<file path="config.mk">
export PLATFORM = ihp-sg13g2
export DESIGN_NAME = ring_decoder_flat
export DESIGN_NICKNAME = d
export VERILOG_FILES = /design/src/rtl/ring_pkg.sv /design/src/rtl/ring_decoder_if.sv /design/src/rtl/ring_onehot_enc.sv /design/src/rtl/ring_decoder.sv /design/src/flat_wrapper.sv
export SDC_FILE = /design/constraint.sdc
export NUM_CORES = 1
export LEC_CHECK = 0
export ABC_AREA = 1
export BUFFER_PORTS_ARGS = -buffer_cell sg13g2_buf_2
export CAP_MARGIN = 15
export CORE_MARGIN = 20
export CORE_UTILIZATION = 50
export CTS_BUF_LIST = sg13g2_buf_8
export CTS_CLUSTER_SIZE = 5
export DETAILED_ROUTE_END_ITERATION = 16
export PLACE_DENSITY = 0.7
export SYNTH_ARGS = -nofsm -noshare
export SYNTH_HDL_FRONTEND = slang
export SYNTH_SLANG_ARGS = --single-unit
</file>
<file path="constraint.sdc">
create_clock -name clk -period 1.1 [get_ports clk]
set_input_delay 0 -clock clk [delete_from_list [all_inputs] [get_ports clk]]
set_output_delay 0 -clock clk [all_outputs]
set_load 0.03 [all_outputs]
</file>
<file path="src/rtl/ring_pkg.sv">
// Shared types and helpers for ring-counter consumers: FSM state enum,
// ring reset pattern and a width-generic rotate-left.
package ring_pkg;

   localparam int unsigned RING_MAX_W = 64;

   // Ring reset pattern: only bit 0 set; consumers truncate to their width.
   localparam logic [RING_MAX_W-1:0] RING_RST_PAT = RING_MAX_W'(1);

   typedef enum logic [1:0] {
      UNLOCKED = 2'd0,
      ACQ      = 2'd1,
      LOCKED   = 2'd2
   } ring_state_e;

   // Rotate-left of the low w bits of v (v is expected to be zero above bit w-1).
   function automatic logic [RING_MAX_W-1:0] ring_rotl(input logic [RING_MAX_W-1:0] v,
                                                       input int unsigned          w);
      logic [RING_MAX_W-1:0] mask;
      mask = (RING_MAX_W'(1) << w) - RING_MAX_W'(1);
      return ((v << 1) | (v >> (w - 1))) & mask;
   endfunction

endpackage

</file>
<file path="src/rtl/ring_decoder_if.sv">
// Sample/status bundle between a ring source (master) and ring_decoder (slave).
interface ring_decoder_if #(
   parameter int unsigned WIDTH = 4,
   parameter int unsigned ERRW  = 8
);
   localparam int unsigned IDXW = $clog2(WIDTH);

   logic             en;
   logic [WIDTH-1:0] ring_in;
   logic [IDXW-1:0]  index;
   logic             onehot_ok;
   logic             locked;
   logic             seq_err;
   logic             wrap_pulse;
   logic [ERRW-1:0]  err_count;

   modport master (
      output en, ring_in,
      input  index, onehot_ok, locked, seq_err, wrap_pulse, err_count
   );

   modport slave (
      input  en, ring_in,
      output index, onehot_ok, locked, seq_err, wrap_pulse, err_count
   );

endinterface

</file>
<file path="src/rtl/ring_onehot_enc.sv">
// One-hot to binary encoder with a legality flag (exactly one bit set).
module ring_onehot_enc #(
   parameter int unsigned WIDTH = 4,
   localparam int unsigned IDXW = $clog2(WIDTH)
) (
   input  logic [WIDTH-1:0] ring_i,
   output logic [IDXW-1:0]  index_c_o,
   output logic             legal_c_o
);

   always_comb begin
      index_c_o = '0;
      for (int unsigned i = 0; i < WIDTH; i++) begin
         if (ring_i[i]) index_c_o = index_c_o | IDXW'(i);
      end
      legal_c_o = (ring_i != '0) && ((ring_i & (ring_i - WIDTH'(1))) == '0);
   end

endmodule

</file>
<file path="src/rtl/ring_decoder.sv">
// Ring phase decoder and health monitor: lock acquisition, sequence checking
// and a saturating error count. Optional macro RING_DECODER_RESYNC_EN.
module ring_decoder
   import ring_pkg::*;
#(
   parameter int unsigned WIDTH  = 4,
   parameter int unsigned LOCK_N = 2,
   parameter int unsigned ERRW   = 8
) (
   input logic           clk,
   input logic           rst,
   ring_decoder_if.slave bus
);

   localparam int unsigned IDXW = $clog2(WIDTH);
   localparam int unsigned CNTW = $clog2(LOCK_N + 1);
   localparam logic [ERRW-1:0] ERR_MAX = '1;

   ring_state_e      state_q, state_d;
   logic [WIDTH-1:0] prev_q, prev_d;
   logic [CNTW-1:0]  good_cnt_q, good_cnt_d;
   logic [IDXW-1:0]  index_q, index_d;
   logic             onehot_ok_q, onehot_ok_d;
   logic             locked_q, locked_d;
   logic             seq_err_q, seq_err_d;
   logic             wrap_q, wrap_d;
   logic [ERRW-1:0]  err_cnt_q, err_cnt_d;

   logic [IDXW-1:0]  enc_idx_c;
   logic             enc_legal_c;
   logic [WIDTH-1:0] expected_c;
   logic             match_c;
   logic [CNTW-1:0]  good_inc_c;

   ring_onehot_enc #(.WIDTH(WIDTH)) u_enc (
      .ring_i    (bus.ring_in),
      .index_c_o (enc_idx_c),
      .legal_c_o (enc_legal_c)
   );

   assign expected_c = WIDTH'(ring_rotl(RING_MAX_W'(prev_q), WIDTH));
   assign match_c    = (bus.ring_in == expected_c);
   assign good_inc_c = good_cnt_q + CNTW'(1);

   // Next-state and output decode; nothing moves unless en is high.
   always_comb begin
      state_d     = state_q;
      prev_d      = prev_q;
      good_cnt_d  = good_cnt_q;
      index_d     = index_q;
      onehot_ok_d = onehot_ok_q;
      seq_err_d   = 1'b0;
      wrap_d      = 1'b0;
      err_cnt_d   = err_cnt_q;

      if (bus.en) begin
         onehot_ok_d = enc_legal_c;
         if (enc_legal_c) index_d = enc_idx_c;

         unique case (state_q)
            UNLOCKED: begin
               if (enc_legal_c) begin
                  prev_d     = bus.ring_in;
                  good_cnt_d = '0;
                  state_d    = ACQ;
               end
            end
            ACQ: begin
               if (!enc_legal_c) begin
                  state_d = UNLOCKED;
               end else if (match_c) begin
                  prev_d     = bus.ring_in;
                  good_cnt_d = good_inc_c;
                  if (good_inc_c == CNTW'(LOCK_N)) state_d = LOCKED;
               end else begin
                  prev_d     = bus.ring_in;
                  good_cnt_d = '0;
               end
            end
            LOCKED: begin
               if (match_c) begin
                  prev_d = bus.ring_in;
                  wrap_d = prev_q[WIDTH-1];
               end
`ifdef RING_DECODER_RESYNC_EN
               else if (bus.ring_in == WIDTH'(RING_RST_PAT)) begin
                  prev_d = bus.ring_in;
               end
`endif
               else begin
                  seq_err_d = 1'b1;
                  state_d   = UNLOCKED;
                  if (err_cnt_q != ERR_MAX) err_cnt_d = err_cnt_q + ERRW'(1);
               end
            end
            default: state_d = UNLOCKED;
         endcase
      end

      locked_d = (state_d == LOCKED);
   end

   always_ff @(posedge clk or negedge rst) begin
      if (!rst) begin
         state_q     <= UNLOCKED;
         prev_q      <= '0;
         good_cnt_q  <= '0;
         index_q     <= '0;
         onehot_ok_q <= 1'b0;
         locked_q    <= 1'b0;
         seq_err_q   <= 1'b0;
         wrap_q      <= 1'b0;
         err_cnt_q   <= '0;
      end else begin
         state_q     <= state_d;
         prev_q      <= prev_d;
         good_cnt_q  <= good_cnt_d;
         index_q     <= index_d;
         onehot_ok_q <= onehot_ok_d;
         locked_q    <= locked_d;
         seq_err_q   <= seq_err_d;
         wrap_q      <= wrap_d;
         err_cnt_q   <= err_cnt_d;
      end
   end

   assign bus.index      = index_q;
   assign bus.onehot_ok  = onehot_ok_q;
   assign bus.locked     = locked_q;
   assign bus.seq_err    = seq_err_q;
   assign bus.wrap_pulse = wrap_q;
   assign bus.err_count  = err_cnt_q;

endmodule

</file>
<file path="src/flat_wrapper.sv">
// flat-port wrapper written by rule: the top's interface ports become plain ports
module ring_decoder_flat import ring_pkg::*;
#(
   parameter int unsigned WIDTH  = 4,
   parameter int unsigned LOCK_N = 2,
   parameter int unsigned ERRW   = 8
)
  (clk, rst, bus_en, bus_ring_in, bus_index, bus_onehot_ok, bus_locked, bus_seq_err, bus_wrap_pulse, bus_err_count);
  ring_decoder_if #(.WIDTH(WIDTH), .ERRW(ERRW)) bus_i ();
  input logic clk;
  input logic rst;
  input wire logic [$bits(bus_i.en)-1:0] bus_en;
  input wire logic [$bits(bus_i.ring_in)-1:0] bus_ring_in;
  output wire logic [$bits(bus_i.index)-1:0] bus_index;
  output wire logic [$bits(bus_i.onehot_ok)-1:0] bus_onehot_ok;
  output wire logic [$bits(bus_i.locked)-1:0] bus_locked;
  output wire logic [$bits(bus_i.seq_err)-1:0] bus_seq_err;
  output wire logic [$bits(bus_i.wrap_pulse)-1:0] bus_wrap_pulse;
  output wire logic [$bits(bus_i.err_count)-1:0] bus_err_count;
  assign bus_i.en = bus_en;
  assign bus_i.ring_in = bus_ring_in;
  assign bus_index = bus_i.index;
  assign bus_onehot_ok = bus_i.onehot_ok;
  assign bus_locked = bus_i.locked;
  assign bus_seq_err = bus_i.seq_err;
  assign bus_wrap_pulse = bus_i.wrap_pulse;
  assign bus_err_count = bus_i.err_count;
  ring_decoder #(.WIDTH(WIDTH), .LOCK_N(LOCK_N), .ERRW(ERRW)) u_core (.clk(clk), .rst(rst), .bus(bus_i));
endmodule
</file>
==> run metrics, run 1 <==
clock-pin transition on the worst setup and hold timing paths=roughly 0.03 ns; count of pins over their slew limit=0; Max VDD drop=~9.6 mV; Total Routing Usage GR=4.67%; Area after DPL=0.00224 mm2; post-synthesis sequential area ratio=53.6%; Remaining DRCs=0; Slew HR=between 90% and 100%; worst setup path class=reg2reg; detailed-router iteration count before antenna repair=4; largest buffer count on any clock path=2; Unique masters post-synth=19; ANT nets after route=0; Skew-Pair Late Insertion Delay=approximately 0.14 ns; run status=complete, no violations; vertical die dimension=103 um; Synth area leader=sg13g2_dfrbpq_1; Sw Share=18.0%; Yosys top cell area share=a little over half; number of register bits inferred by synthesis=22; Largest delay share family, worst path=simple AND/OR/NAND/NOR gates; DR vias=slightly above 900; number of max-fanout violations in the final report=0; antenna violations before repair=0; crit path max fanout=5; depth of the critical timing path with buffers and inverters included=7; combined buffer and inverter count along the critical path=2; count of final setup violators=0; Final Cycle Share=~93%; cell at the root of the clock tree=sg13g2_buf_8; die extent in x=slightly above 100 um; netlist area before placement=slightly above 0.002 mm2; endpoint arrival time on the critical path=between 1 and 1.5 ns; share of cells above drive strength 1=between 20% and 30%; number of placed instances with taps included=between 150 and 200; required time at the endpoint of the critical path=1.12 ns; Row Count=16; fillers=between 150 and 200; combinational group share of total power=between 10% and 20%; number of standard cells in the final layout excluding fillers=about 170; clk sink count=22; top post-synthesis cells by area=sg13g2_dfrbpq_1 54%, sg13g2_nand2_1 13%, sg13g2_nand3_1 6.3%; number of global-route vias before repair=896; RSZ-0062 raised after global routing=false; Synth Flop Type=sg13g2_dfrbpq_1; core occupancy in the finished layout=a little over three fifths; Inserted Clock Buffers=5; Worst Hold End=u_core.prev_q[2]$_DFFE_PN0P_; core area=0.00380 mm2; Final Hold Viols=0; Period minus WS final=between 1 and 1.5 ns; diode insertion count for antenna repair=0; net count after synthesis=135; post-route cell area=approximately 0.0024 mm2; I/O pin total=21; gate count of the mapped netlist=between 100 and 150; CP Launch Type=register; Max-Cap Viols=0; areal power density over the cells=~820 mW/mm2; Least-Margin Pin Slew=roughly 0.21 ns; share of total power in the clock network=27.1%; most frequent cell on the critical path=sg13g2_nand2_1; startpoint of the worst-slack reg-to-reg timing path=u_core.state_q[1]$_DFF_PN0_; Worst Reg2Reg Path Length in Cells=7; most used cells in the layout excluding fill and tap cells=36 x sg13g2_nand2_1, 22 x sg13g2_buf_2, 22 x sg13g2_dfrbpq_1, 14 x sg13g2_nand3_1; count of cells along the worst hold path=3; Cell Chain, Critical Path=inv_2 > nor2_1 > nand2_1 > nor2_2 > buf_1 > nand3_1 > nand2_1; average size of a mapped cell=15.7 um2; internal reg-to-reg setup slack=roughly 0.082 ns; number of warnings issued by yosys=1; hold buffers post-CTS=0; count of buffers inserted at the top-level ports=20; cell-internal power=around 0.0016 W; hold_sp=bus_ring_in[2]; first-pass GRT wire length=roughly 5.4 mm; die area=approximately 0.011 mm2; crit-path max cell delay=approximately 0.19 ns; net load switching power=~0.00035 W; H-tree level count=2; average wire length per cell after detail routing=19.5 um; placer's final routability congestion estimate=slightly below 0.5; effective utilization at floorplan=between 50% and 60%; final-stage net count=174; Max Clk Rate=a little under 1000 MHz; slowest cell on the critical path=sg13g2_dfrbpq_1; total congestion overflow after global routing=0; endpoint class of the critical path=register; Hold Crit Class=in2reg; Worst R2R End=u_core.bus.err_count[1]$_DFFE_PN0P_; register share of total power=between 60 and 70%; leakage power=around 100 nW; leading cell type in the layout, fill and taps excluded=sg13g2_nand2_1; sum of negative setup slack=0 ns; layout overhead on the synthesized area=19.6%; clk_skew=0.00243 ns; tap cells=0; post-DR vias/cell=~5.5; TritonCTS clock tree=done; HPWL after detailed placement=2.58 mm; first-iteration detailed-routing DRC count=32; maximum number of pins on one net before global-route repair=9; routed wire length=3.26 mm
synth_stat cells, types with 2 or more instances:
| library cell | number |
|---|---|
| sg13g2_nand2_1 | 36 |
| sg13g2_dfrbpq_1 | 22 |
| sg13g2_nand3_1 | 14 |
| sg13g2_nor2_1 | 12 |
| sg13g2_inv_1 | 10 |
| sg13g2_xnor2_1 | 7 |
| sg13g2_nand2_2 | 4 |
| sg13g2_o21ai_1 | 4 |
| sg13g2_a21oi_1 | 3 |
| sg13g2_nor2_2 | 3 |
| sg13g2_xor2_1 | 3 |
| sg13g2_a21o_1 | 2 |
| sg13g2_nor2b_1 | 2 |
worst min-delay path: cells and delay by family:
kind / cells / cell delay [ns]
buffers and inverters: 1 / 0.08
and+or+nand+nor: 2 / 0.10
per-layer routing:
layer   global-route usage [%]  vias up  wire length (um)
Metal2                    12.2      387              1750
Metal3                    7.13       23              1440
Metal5                       0        -                 0
Metal1                       -      505                 -
Metal4                       0        0                71
per-stage QoR:
stage          setup slack [ns]  total power, W  hold WS (ns)
3_5_place_dp             0.0573         0.00145         0.227
3_3_place_gp             0.0975         0.00144         0.223
4_1_cts                  0.0450         0.00199        0.0794
2_1_floorplan           0.00138         0.00136        0.0970
5_1_grt                 0.00361         0.00205        0.0976
6_report                 0.0822         0.00197        0.0813
power groups by stage:
| stage | logic (W) | registers [W] | clock network, W |
|---|---|---|---|
| floorplan | 0.000101 | 0.00126 | 0 |
| global placement | 0.000206 | 0.00123 | 0 |
| detailed placement | 0.000210 | 0.00124 | 0 |
| CTS | 0.000212 | 0.00123 | 0.000548 |
| global route | 0.000236 | 0.00123 | 0.000583 |
| finish | 0.000208 | 0.00123 | 0.000533 |
worst max-delay path by stage:
stage,from,to,slack [ns]
2_1_floorplan,u_core.bus.err_count[0]$_DFFE_PN0P_,u_core.bus.err_count[5]$_DFFE_PN0P_,0.001
3_3_place_gp,u_core.state_q[1]$_DFF_PN0_,u_core.bus.err_count[3]$_DFFE_PN0P_,0.1
3_5_place_dp,u_core.state_q[1]$_DFF_PN0_,u_core.bus.err_count[1]$_DFFE_PN0P_,0.06
4_1_cts,u_core.state_q[1]$_DFF_PN0_,u_core.bus.err_count[1]$_DFFE_PN0P_,0.04
5_1_grt,u_core.state_q[1]$_DFF_PN0_,u_core.bus.err_count[1]$_DFFE_PN0P_,0.004
6_report,u_core.state_q[1]$_DFF_PN0_,u_core.bus.err_count[1]$_DFFE_PN0P_,0.08
sequential cells by signal, summed over array words and instances, names as in the netlist:
signal                 count
u_core.bus.err_count       8
u_core.bus.index           2
u_core.bus.locked          1
u_core.bus.onehot_ok       1
u_core.bus.seq_err         1
u_core.bus.wrap_pulse      1
u_core.good_cnt_q          2
u_core.prev_q              4
u_core.state_q             2
what timing repair did:
action | in CTS | in global routing
gates resized for setup | 0 | 1
setup endpoints to repair | 0 | 9
setup buffers | 0 | 4
area by class of cell:
class	instances	area [um2]	area share, %
Inverter	11	61.7	2.57
Sequential cell	22	1080	44.8
Multi-Input combinational cell	94	856	35.6
Clock inverter	2	10.9	0.453
Timing Repair Buffer	33	279	11.6
Clock buffer	5	118	4.91
kinds of logic after synthesis:
logic type      after synthesis  synth area share [%]
buf+inv                      12                  3.79
compound gates                9                  4.42
xor+xnor                     10                  7.22
flops                        22                  53.6
simple gates                 75                  31.0
Note: power is estimated with default switching activity, not from simulation.
==> inputs of run 2 (changes only) <==
--- a/config.mk
+++ b/config.mk
@@ -13,7 +13,7 @@
 export CTS_BUF_LIST = sg13g2_buf_8
 export CTS_CLUSTER_SIZE = 5
 export DETAILED_ROUTE_END_ITERATION = 16
-export PLACE_DENSITY = 0.7
+export PLACE_DENSITY = 0.73
 export SYNTH_ARGS = -nofsm -noshare
 export SYNTH_HDL_FRONTEND = slang
 export SYNTH_SLANG_ARGS = --single-unit
==> constraint.sdc (replaced) <==
create_clock -name clk -period 0.85 [get_ports clk]
set_input_delay 0 -clock clk [delete_from_list [all_inputs] [get_ports clk]]
set_output_delay 0 -clock clk [all_outputs]
set_load 0.03 [all_outputs]
==> run metrics, run 2 (synthesis results as in run 1) <==
run status=finished, violations left; failing checks=negative setup slack; internal reg-to-reg setup slack=-0.08 ns (-0.16 ns); Setup Slack @ Placement=-0.109 ns (-0.166 ns); setup slack of the critical path after layout=-0.0807 ns (-0.163 ns); first-iteration detailed-routing DRC count=25 (-22%); count of buffers inserted at the top-level ports=20 (unchanged); endpoint of the worst setup timing path=u_core.bus.err_count[6]$_DFFE_PN0P_; layout overhead on the synthesized area=31.7%; diode insertion count for antenna repair=0 (unchanged); count of final setup violators=16 (+16); number of placed instances with taps included=176 (+13%); Cell Chain, Critical Path=nand3_1 > nor3_2 > nand4_1 > nand2_2 > nand2_1 > nand2_1; required time at the endpoint of the critical path=0.87 ns (-0.25 ns); max FFs per register=8 (unchanged); ANT nets after route=0 (unchanged); CP Launch Type=register; Total Routing Usage GR=5.38% (+0.71 points); number of global-route vias before repair=1039 (+16%); crit path max fanout=7 (+2); effective utilization at floorplan=52.9% (unchanged); worst setup path class=reg2reg; die extent in x=103 um (unchanged); Final Cycle Share=109% (+17 points); Final Hold Viols=0 (unchanged); number of standard cells in the final layout excluding fillers=189 (+13%); H-tree level count=2 (unchanged); clk_skew=0.000937 ns (-0.00150 ns); RSZ-0062 raised after global routing=true; count of pins over their slew limit=0 (unchanged); HPWL after detailed placement=2.88 mm (+12%); Metal3 wire length=1.59 mm (+10%); leakage power=85.6 nW (-15%); antenna violations before repair=0 (unchanged); core area=0.00380 mm2 (unchanged); endpoint class of the critical path=register; Slew HR=90.2% (-1.4 points); Max Clk Rate=1070 MHz (+9.4%); Max-Cap Viols=0 (unchanged); Period minus WS final=0.931 ns (-0.0871 ns); crit-path max cell delay=0.18 ns (about the same); placer's final routability congestion estimate=0.507 (+3.9%); clock-pin transition on the worst setup and hold timing paths=0.03 ns (about the same); Least-Margin Pin Slew=0.247 ns (+0.0357 ns); vertical die dimension=103 um (unchanged); Worst R2R End=u_core.bus.err_count[6]$_DFFE_PN0P_; Skew-Pair Late Insertion Delay=0.14 ns (about the same); post-DR vias/cell=5.24 (-4.3%); maximum number of pins on one net before global-route repair=9 (unchanged); Row Count=16 (unchanged); final-stage net count=196 (+13%); most used cells in the layout excluding fill and tap cells=30 x sg13g2_buf_1, 24 x sg13g2_nand2_1, 24 x sg13g2_buf_2, 16 x sg13g2_nand2_2, 16 x sg13g2_dfrbpq_1; fillers=205 (+3.5%); Max VDD drop=14.0 mV (+46%); routed length on Metal2=2.11 mm (+21%); detailed-router iteration count before antenna repair=3 (-1); routed wire length=3.73 mm (+14%); leading cell type in the layout, fill and taps excluded=sg13g2_buf_1; cell at the root of the clock tree=sg13g2_buf_8; wire length on Metal4=30 um (-58%); Inserted Clock Buffers=5 (unchanged); die area=0.0107 mm2 (unchanged); largest buffer count on any clock path=2 (unchanged); startpoint of the worst-slack reg-to-reg timing path=u_core.bus.err_count[2]$_DFFE_PN0P_; Worst Reg2Reg Path Length in Cells=6 (-1); Hold Crit Class=in2reg; Setup crit start=u_core.bus.err_count[2]$_DFFE_PN0P_; total congestion overflow after global routing=0 (unchanged); tap cells=0 (unchanged); average wire length per cell after detail routing=19.7 um (+1.1%); number of max-fanout violations in the final report=0 (unchanged); Remaining DRCs=0 (unchanged); DR vias=991 (+8.3%); share of cells above drive strength 1=32.8% (+11 points); most frequent cell on the critical path=sg13g2_nand2_1; worst hold slack across all endpoints=0.0681 ns (-0.0133 ns); slowest cell on the critical path=sg13g2_dfrbpq_2; first-pass GRT wire length=6.22 mm (+15%); endpoint arrival time on the critical path=0.95 ns (-0.09 ns); areal power density over the cells=999 mW/mm2 (+22%); clk sink count=22 (unchanged); TritonCTS clock tree=done; I/O pin total=21 (unchanged)
[run 2: metrics by stage]
step / utilization (%) / total power [W] / TNS (ns) / cell area (um2)
floorplan: - / 0.00177 / -1.23 / 2020
global placement: 63.2 / 0.00189 / -0.368 / 2400
detailed placement: 63.2 / 0.00191 / -0.949 / 2400
CTS: 68.3 / 0.00265 / -0.798 / 2600
global route: 69.6 / 0.00275 / -2.27 / 2650
finish: 69.6 / 0.00264 / -0.835 / 2650
[run 2: worst min path at each step]
stage / slack, ns / from / endpoint / depth (start not counted)
floorplan: 0.1 / rst / u_core.bus.err_count[3]$_DFFE_PN0P_ / 0
global placement: 0.21 / bus_ring_in[2] / u_core.prev_q[2]$_DFFE_PN0P_ / 3
detailed placement: 0.22 / bus_ring_in[2] / u_core.prev_q[2]$_DFFE_PN0P_ / 3
CTS: 0.06 / bus_ring_in[2] / u_core.prev_q[2]$_DFFE_PN0P_ / 3
global route: 0.07 / bus_ring_in[0] / u_core.prev_q[0]$_DFFE_PN0P_ / 3
finish: 0.07 / bus_ring_in[0] / u_core.prev_q[0]$_DFFE_PN0P_ / 3
[run 2: cell type report]
class	count	area, um2	share of cell area (%)
clock buffers	5	118	4.46
repair buffers	55	450	17.0
clock inverters	2	10.9	0.411
flip-flops and latches	22	1090	41.1
multi-input cells	94	918	34.7
inverters	11	61.7	2.33
[run 2: routing by layer]
layer   vias to the layer above  GRT usage [%]  share of wire, %
Metal3                        4           8.31                43
Metal5                        -              0                 0
Metal4                        0          0.183              0.80
Metal1                      547              -                 -
Metal2                      440           13.8                57
[run 2: repair_timing]
item                       in CTS  in global routing
gates cloned                    0                  0
resized for setup              14                  9
hold buffers                    0                  0
setup buffers                   3                  3
setup endpoints to repair      17                 19
pin swaps                      12                  9
[run 2: critical path, delay by kind of cell, from the launching register on]
kind	cells	cell delay [ns]
and+or+nand+nor	6	0.61
DFF	1	0.18
[run 2: power breakdown]
group / total [W] / switching (W) / internal, W
sequential: 0.00160 / 0.0000419 / 0.00155
combinational: 0.000351 / 0.000204 / 0.000148
clock: 0.000697 / 0.000257 / 0.000440
total: 0.00264 / 0.000503 / 0.00214
==> inputs of run 3 (changes only) <==
--- a/config.mk
+++ b/config.mk
@@ -13,6 +13,7 @@
 export CTS_BUF_LIST = sg13g2_buf_8
 export CTS_CLUSTER_SIZE = 5
 export DETAILED_ROUTE_END_ITERATION = 16
+export MAX_ROUTING_LAYER = Metal4
 export PLACE_DENSITY = 0.73
 export SYNTH_ARGS = -nofsm -noshare
 export SYNTH_HDL_FRONTEND = slang
==> run metrics, run 3 (synthesis results as in run 1) <==
CP Launch Type=register; startpoint of the worst-slack reg-to-reg timing path=u_core.prev_q[2]$_DFFE_PN0P_; Hold Crit Class=in2reg; placer's final routability congestion estimate=0.626 (+24%); Design Power=0.00264 W (about the same); count of final setup violators=16 (unchanged); required time at the endpoint of the critical path=0.88 ns (about the same); Worst R2R End=u_core.good_cnt_q[1]$_DFFE_PN0P_; average wire length per cell after detail routing=19.6 um (-0.54%); die extent in x=103 um (unchanged); clk sink count=22 (unchanged); hold_sp=bus_ring_in[0]; largest buffer count on any clock path=2 (unchanged); endpoint class of the critical path=register; layout overhead on the synthesized area=31.7% (unchanged); RSZ-0062 raised after global routing=true; Final Cycle Share=109% (-0.32 points); run status=finished, violations left; Max-Cap Viols=0 (unchanged); count of buffers inserted at the top-level ports=20 (unchanged); diode insertion count for antenna repair=0 (unchanged); post-DR vias/cell=5.23 (-0.30%); final-stage net count=196 (unchanged); DR vias=988 (-0.30%); H-tree level count=2 (unchanged); Least-Margin Pin Slew=0.245 ns (-0.00128 ns); Slew HR=90.2% (about the same); antenna violations before repair=0 (unchanged); Period minus WS final=0.928 ns (-0.00271 ns); detailed-router iteration count before antenna repair=4 (+1); worst setup path class=reg2reg; hold buffers post-CTS=0 (unchanged); ANT nets after route=0 (unchanged); share of cells above drive strength 1=32.8% (unchanged); worst hold slack across all endpoints=0.0676 ns (-0.000452 ns); vertical die dimension=103 um (unchanged); failing checks=negative setup slack; cell at the root of the clock tree=sg13g2_buf_8; clock-pin transition on the worst setup and hold timing paths=0.03 ns (about the same); TritonCTS clock tree=done; max FFs per register=8 (unchanged); net load switching power=0.000502 W (about the same); share of total power in the clock network=26.4% (about the same); core area=0.00380 mm2 (unchanged); number of max-fanout violations in the final report=0 (unchanged); cell-internal power=0.00214 W (unchanged); count of pins over their slew limit=0 (unchanged); Inserted Clock Buffers=5 (unchanged); total congestion overflow after global routing=0 (unchanged); internal reg-to-reg setup slack=-0.08 ns (about the same); setup slack of the critical path after layout=-0.0780 ns (+0.00271 ns); Worst Hold End=u_core.prev_q[0]$_DFFE_PN0P_; HPWL after detailed placement=2.88 mm (unchanged); Skew-Pair Late Insertion Delay=0.14 ns (about the same); leading cell type in the layout, fill and taps excluded=sg13g2_buf_1; areal power density over the cells=999 mW/mm2 (about the same); I/O pin total=21 (unchanged); leakage power=85.6 nW (unchanged); Row Count=16 (unchanged); routed wire length=3.71 mm (-0.54%); Final Hold Viols=0 (unchanged); most used cells in the layout excluding fill and tap cells=30 x sg13g2_buf_1, 24 x sg13g2_nand2_1, 24 x sg13g2_buf_2, 16 x sg13g2_nand2_2, 16 x sg13g2_dfrbpq_1; effective utilization at floorplan=52.9% (unchanged); first-iteration detailed-routing DRC count=25 (unchanged); number of standard cells in the final layout excluding fillers=189 (unchanged); register share of total power=60.3% (about the same); clk_skew=0.00146 ns (+0.000519 ns); die area=0.0107 mm2 (unchanged); first-pass GRT wire length=6.24 mm (+0.35%); number of global-route vias before repair=1042 (+0.29%); Max Clk Rate=1080 MHz (+0.29%); Worst Reg2Reg Path Length in Cells=8 (+2); Remaining DRCs=0 (unchanged); number of placed instances with taps included=176 (unchanged); maximum number of pins on one net before global-route repair=9 (unchanged); count of cells along the worst hold path=3 (unchanged); Max VDD drop=14.0 mV (about the same); Sw Share=19.0% (about the same); endpoint arrival time on the critical path=0.95 ns (about the same); Total Routing Usage GR=7.52% (+2.1 points); combinational group share of total power=13.3% (about the same); tap cells=0 (unchanged); crit path max fanout=5 (-2)
run 3: stage by stage:
step / worst slack, ns / util [%] / area [um2] / TNS [ns]
final: -0.0780 / 69.6 / 2650 / -0.815
after global routing: -0.184 / 69.6 / 2650 / -2.27
after CTS: -0.0768 / 68.3 / 2600 / -0.798
after detailed placement: -0.109 / 63.2 / 2400 / -0.949
after global placement: -0.0493 / 63.2 / 2400 / -0.368
after floorplan: -0.168 / - / 2020 / -1.23
run 3: how the worst max path moves through the flow:
stage,start,end,cells past startpoint
6_report,u_core.prev_q[2]$_DFFE_PN0P_,u_core.good_cnt_q[1]$_DFFE_PN0P_,8
5_1_grt,u_core.bus.err_count[2]$_DFFE_PN0P_,u_core.bus.err_count[5]$_DFFE_PN0P_,6
4_1_cts,u_core.prev_q[2]$_DFFE_PN0P_,u_core.bus.locked$_DFF_PN0_,7
3_5_place_dp,u_core.prev_q[1]$_DFFE_PN0P_,u_core.bus.locked$_DFF_PN0_,7
3_3_place_gp,u_core.bus.err_count[2]$_DFFE_PN0P_,u_core.bus.err_count[6]$_DFFE_PN0P_,7
2_1_floorplan,u_core.bus.err_count[1]$_DFFE_PN0P_,u_core.bus.err_count[5]$_DFFE_PN0P_,7
run 3: critical path, stage by stage, from the launching register on:
cell and delay [ns]:
sg13g2_dfrbpq_2 0.19, sg13g2_xnor2_1 0.09, sg13g2_nand2_2 0.08, sg13g2_nor2_2 0.11
sg13g2_buf_1 0.10, sg13g2_nand2_2 0.07, sg13g2_nor2_2 0.05, sg13g2_nand3_1 0.08
sg13g2_nand2_1 0.04
run 3: layout make-up:
cell class                      count  area (um2)
Fill cell                         205        1160
Multi-Input combinational cell     94         918
Clock inverter                      2        10.9
Sequential cell                    22        1090
Timing Repair Buffer               55         450
Clock buffer                        5         118
Inverter                           11        61.7
run 3: layer usage:
layer   vias up  wire length, um  global-route usage [%]
Metal1      546                -                       -
Metal5        -                0                       -
Metal2      436             2090                    13.8
Metal4        0               38                   0.183
Metal3        6             1580                    8.28
run 3: timing repair:
action	4_1_cts	5_1_grt
setup endpoints to repair	17	19
pin swaps	12	9
gates resized for setup	14	9
setup buffers	3	3
run 3: power groups by stage:
stage	sequential (W)	combinational, W	clock [W]
after floorplan	0.00164	0.000131	0
after global placement	0.00159	0.000297	0
after detailed placement	0.00160	0.000311	0
after CTS	0.00159	0.000344	0.000713
after global routing	0.00160	0.000392	0.000763
final	0.00159	0.000352	0.000697
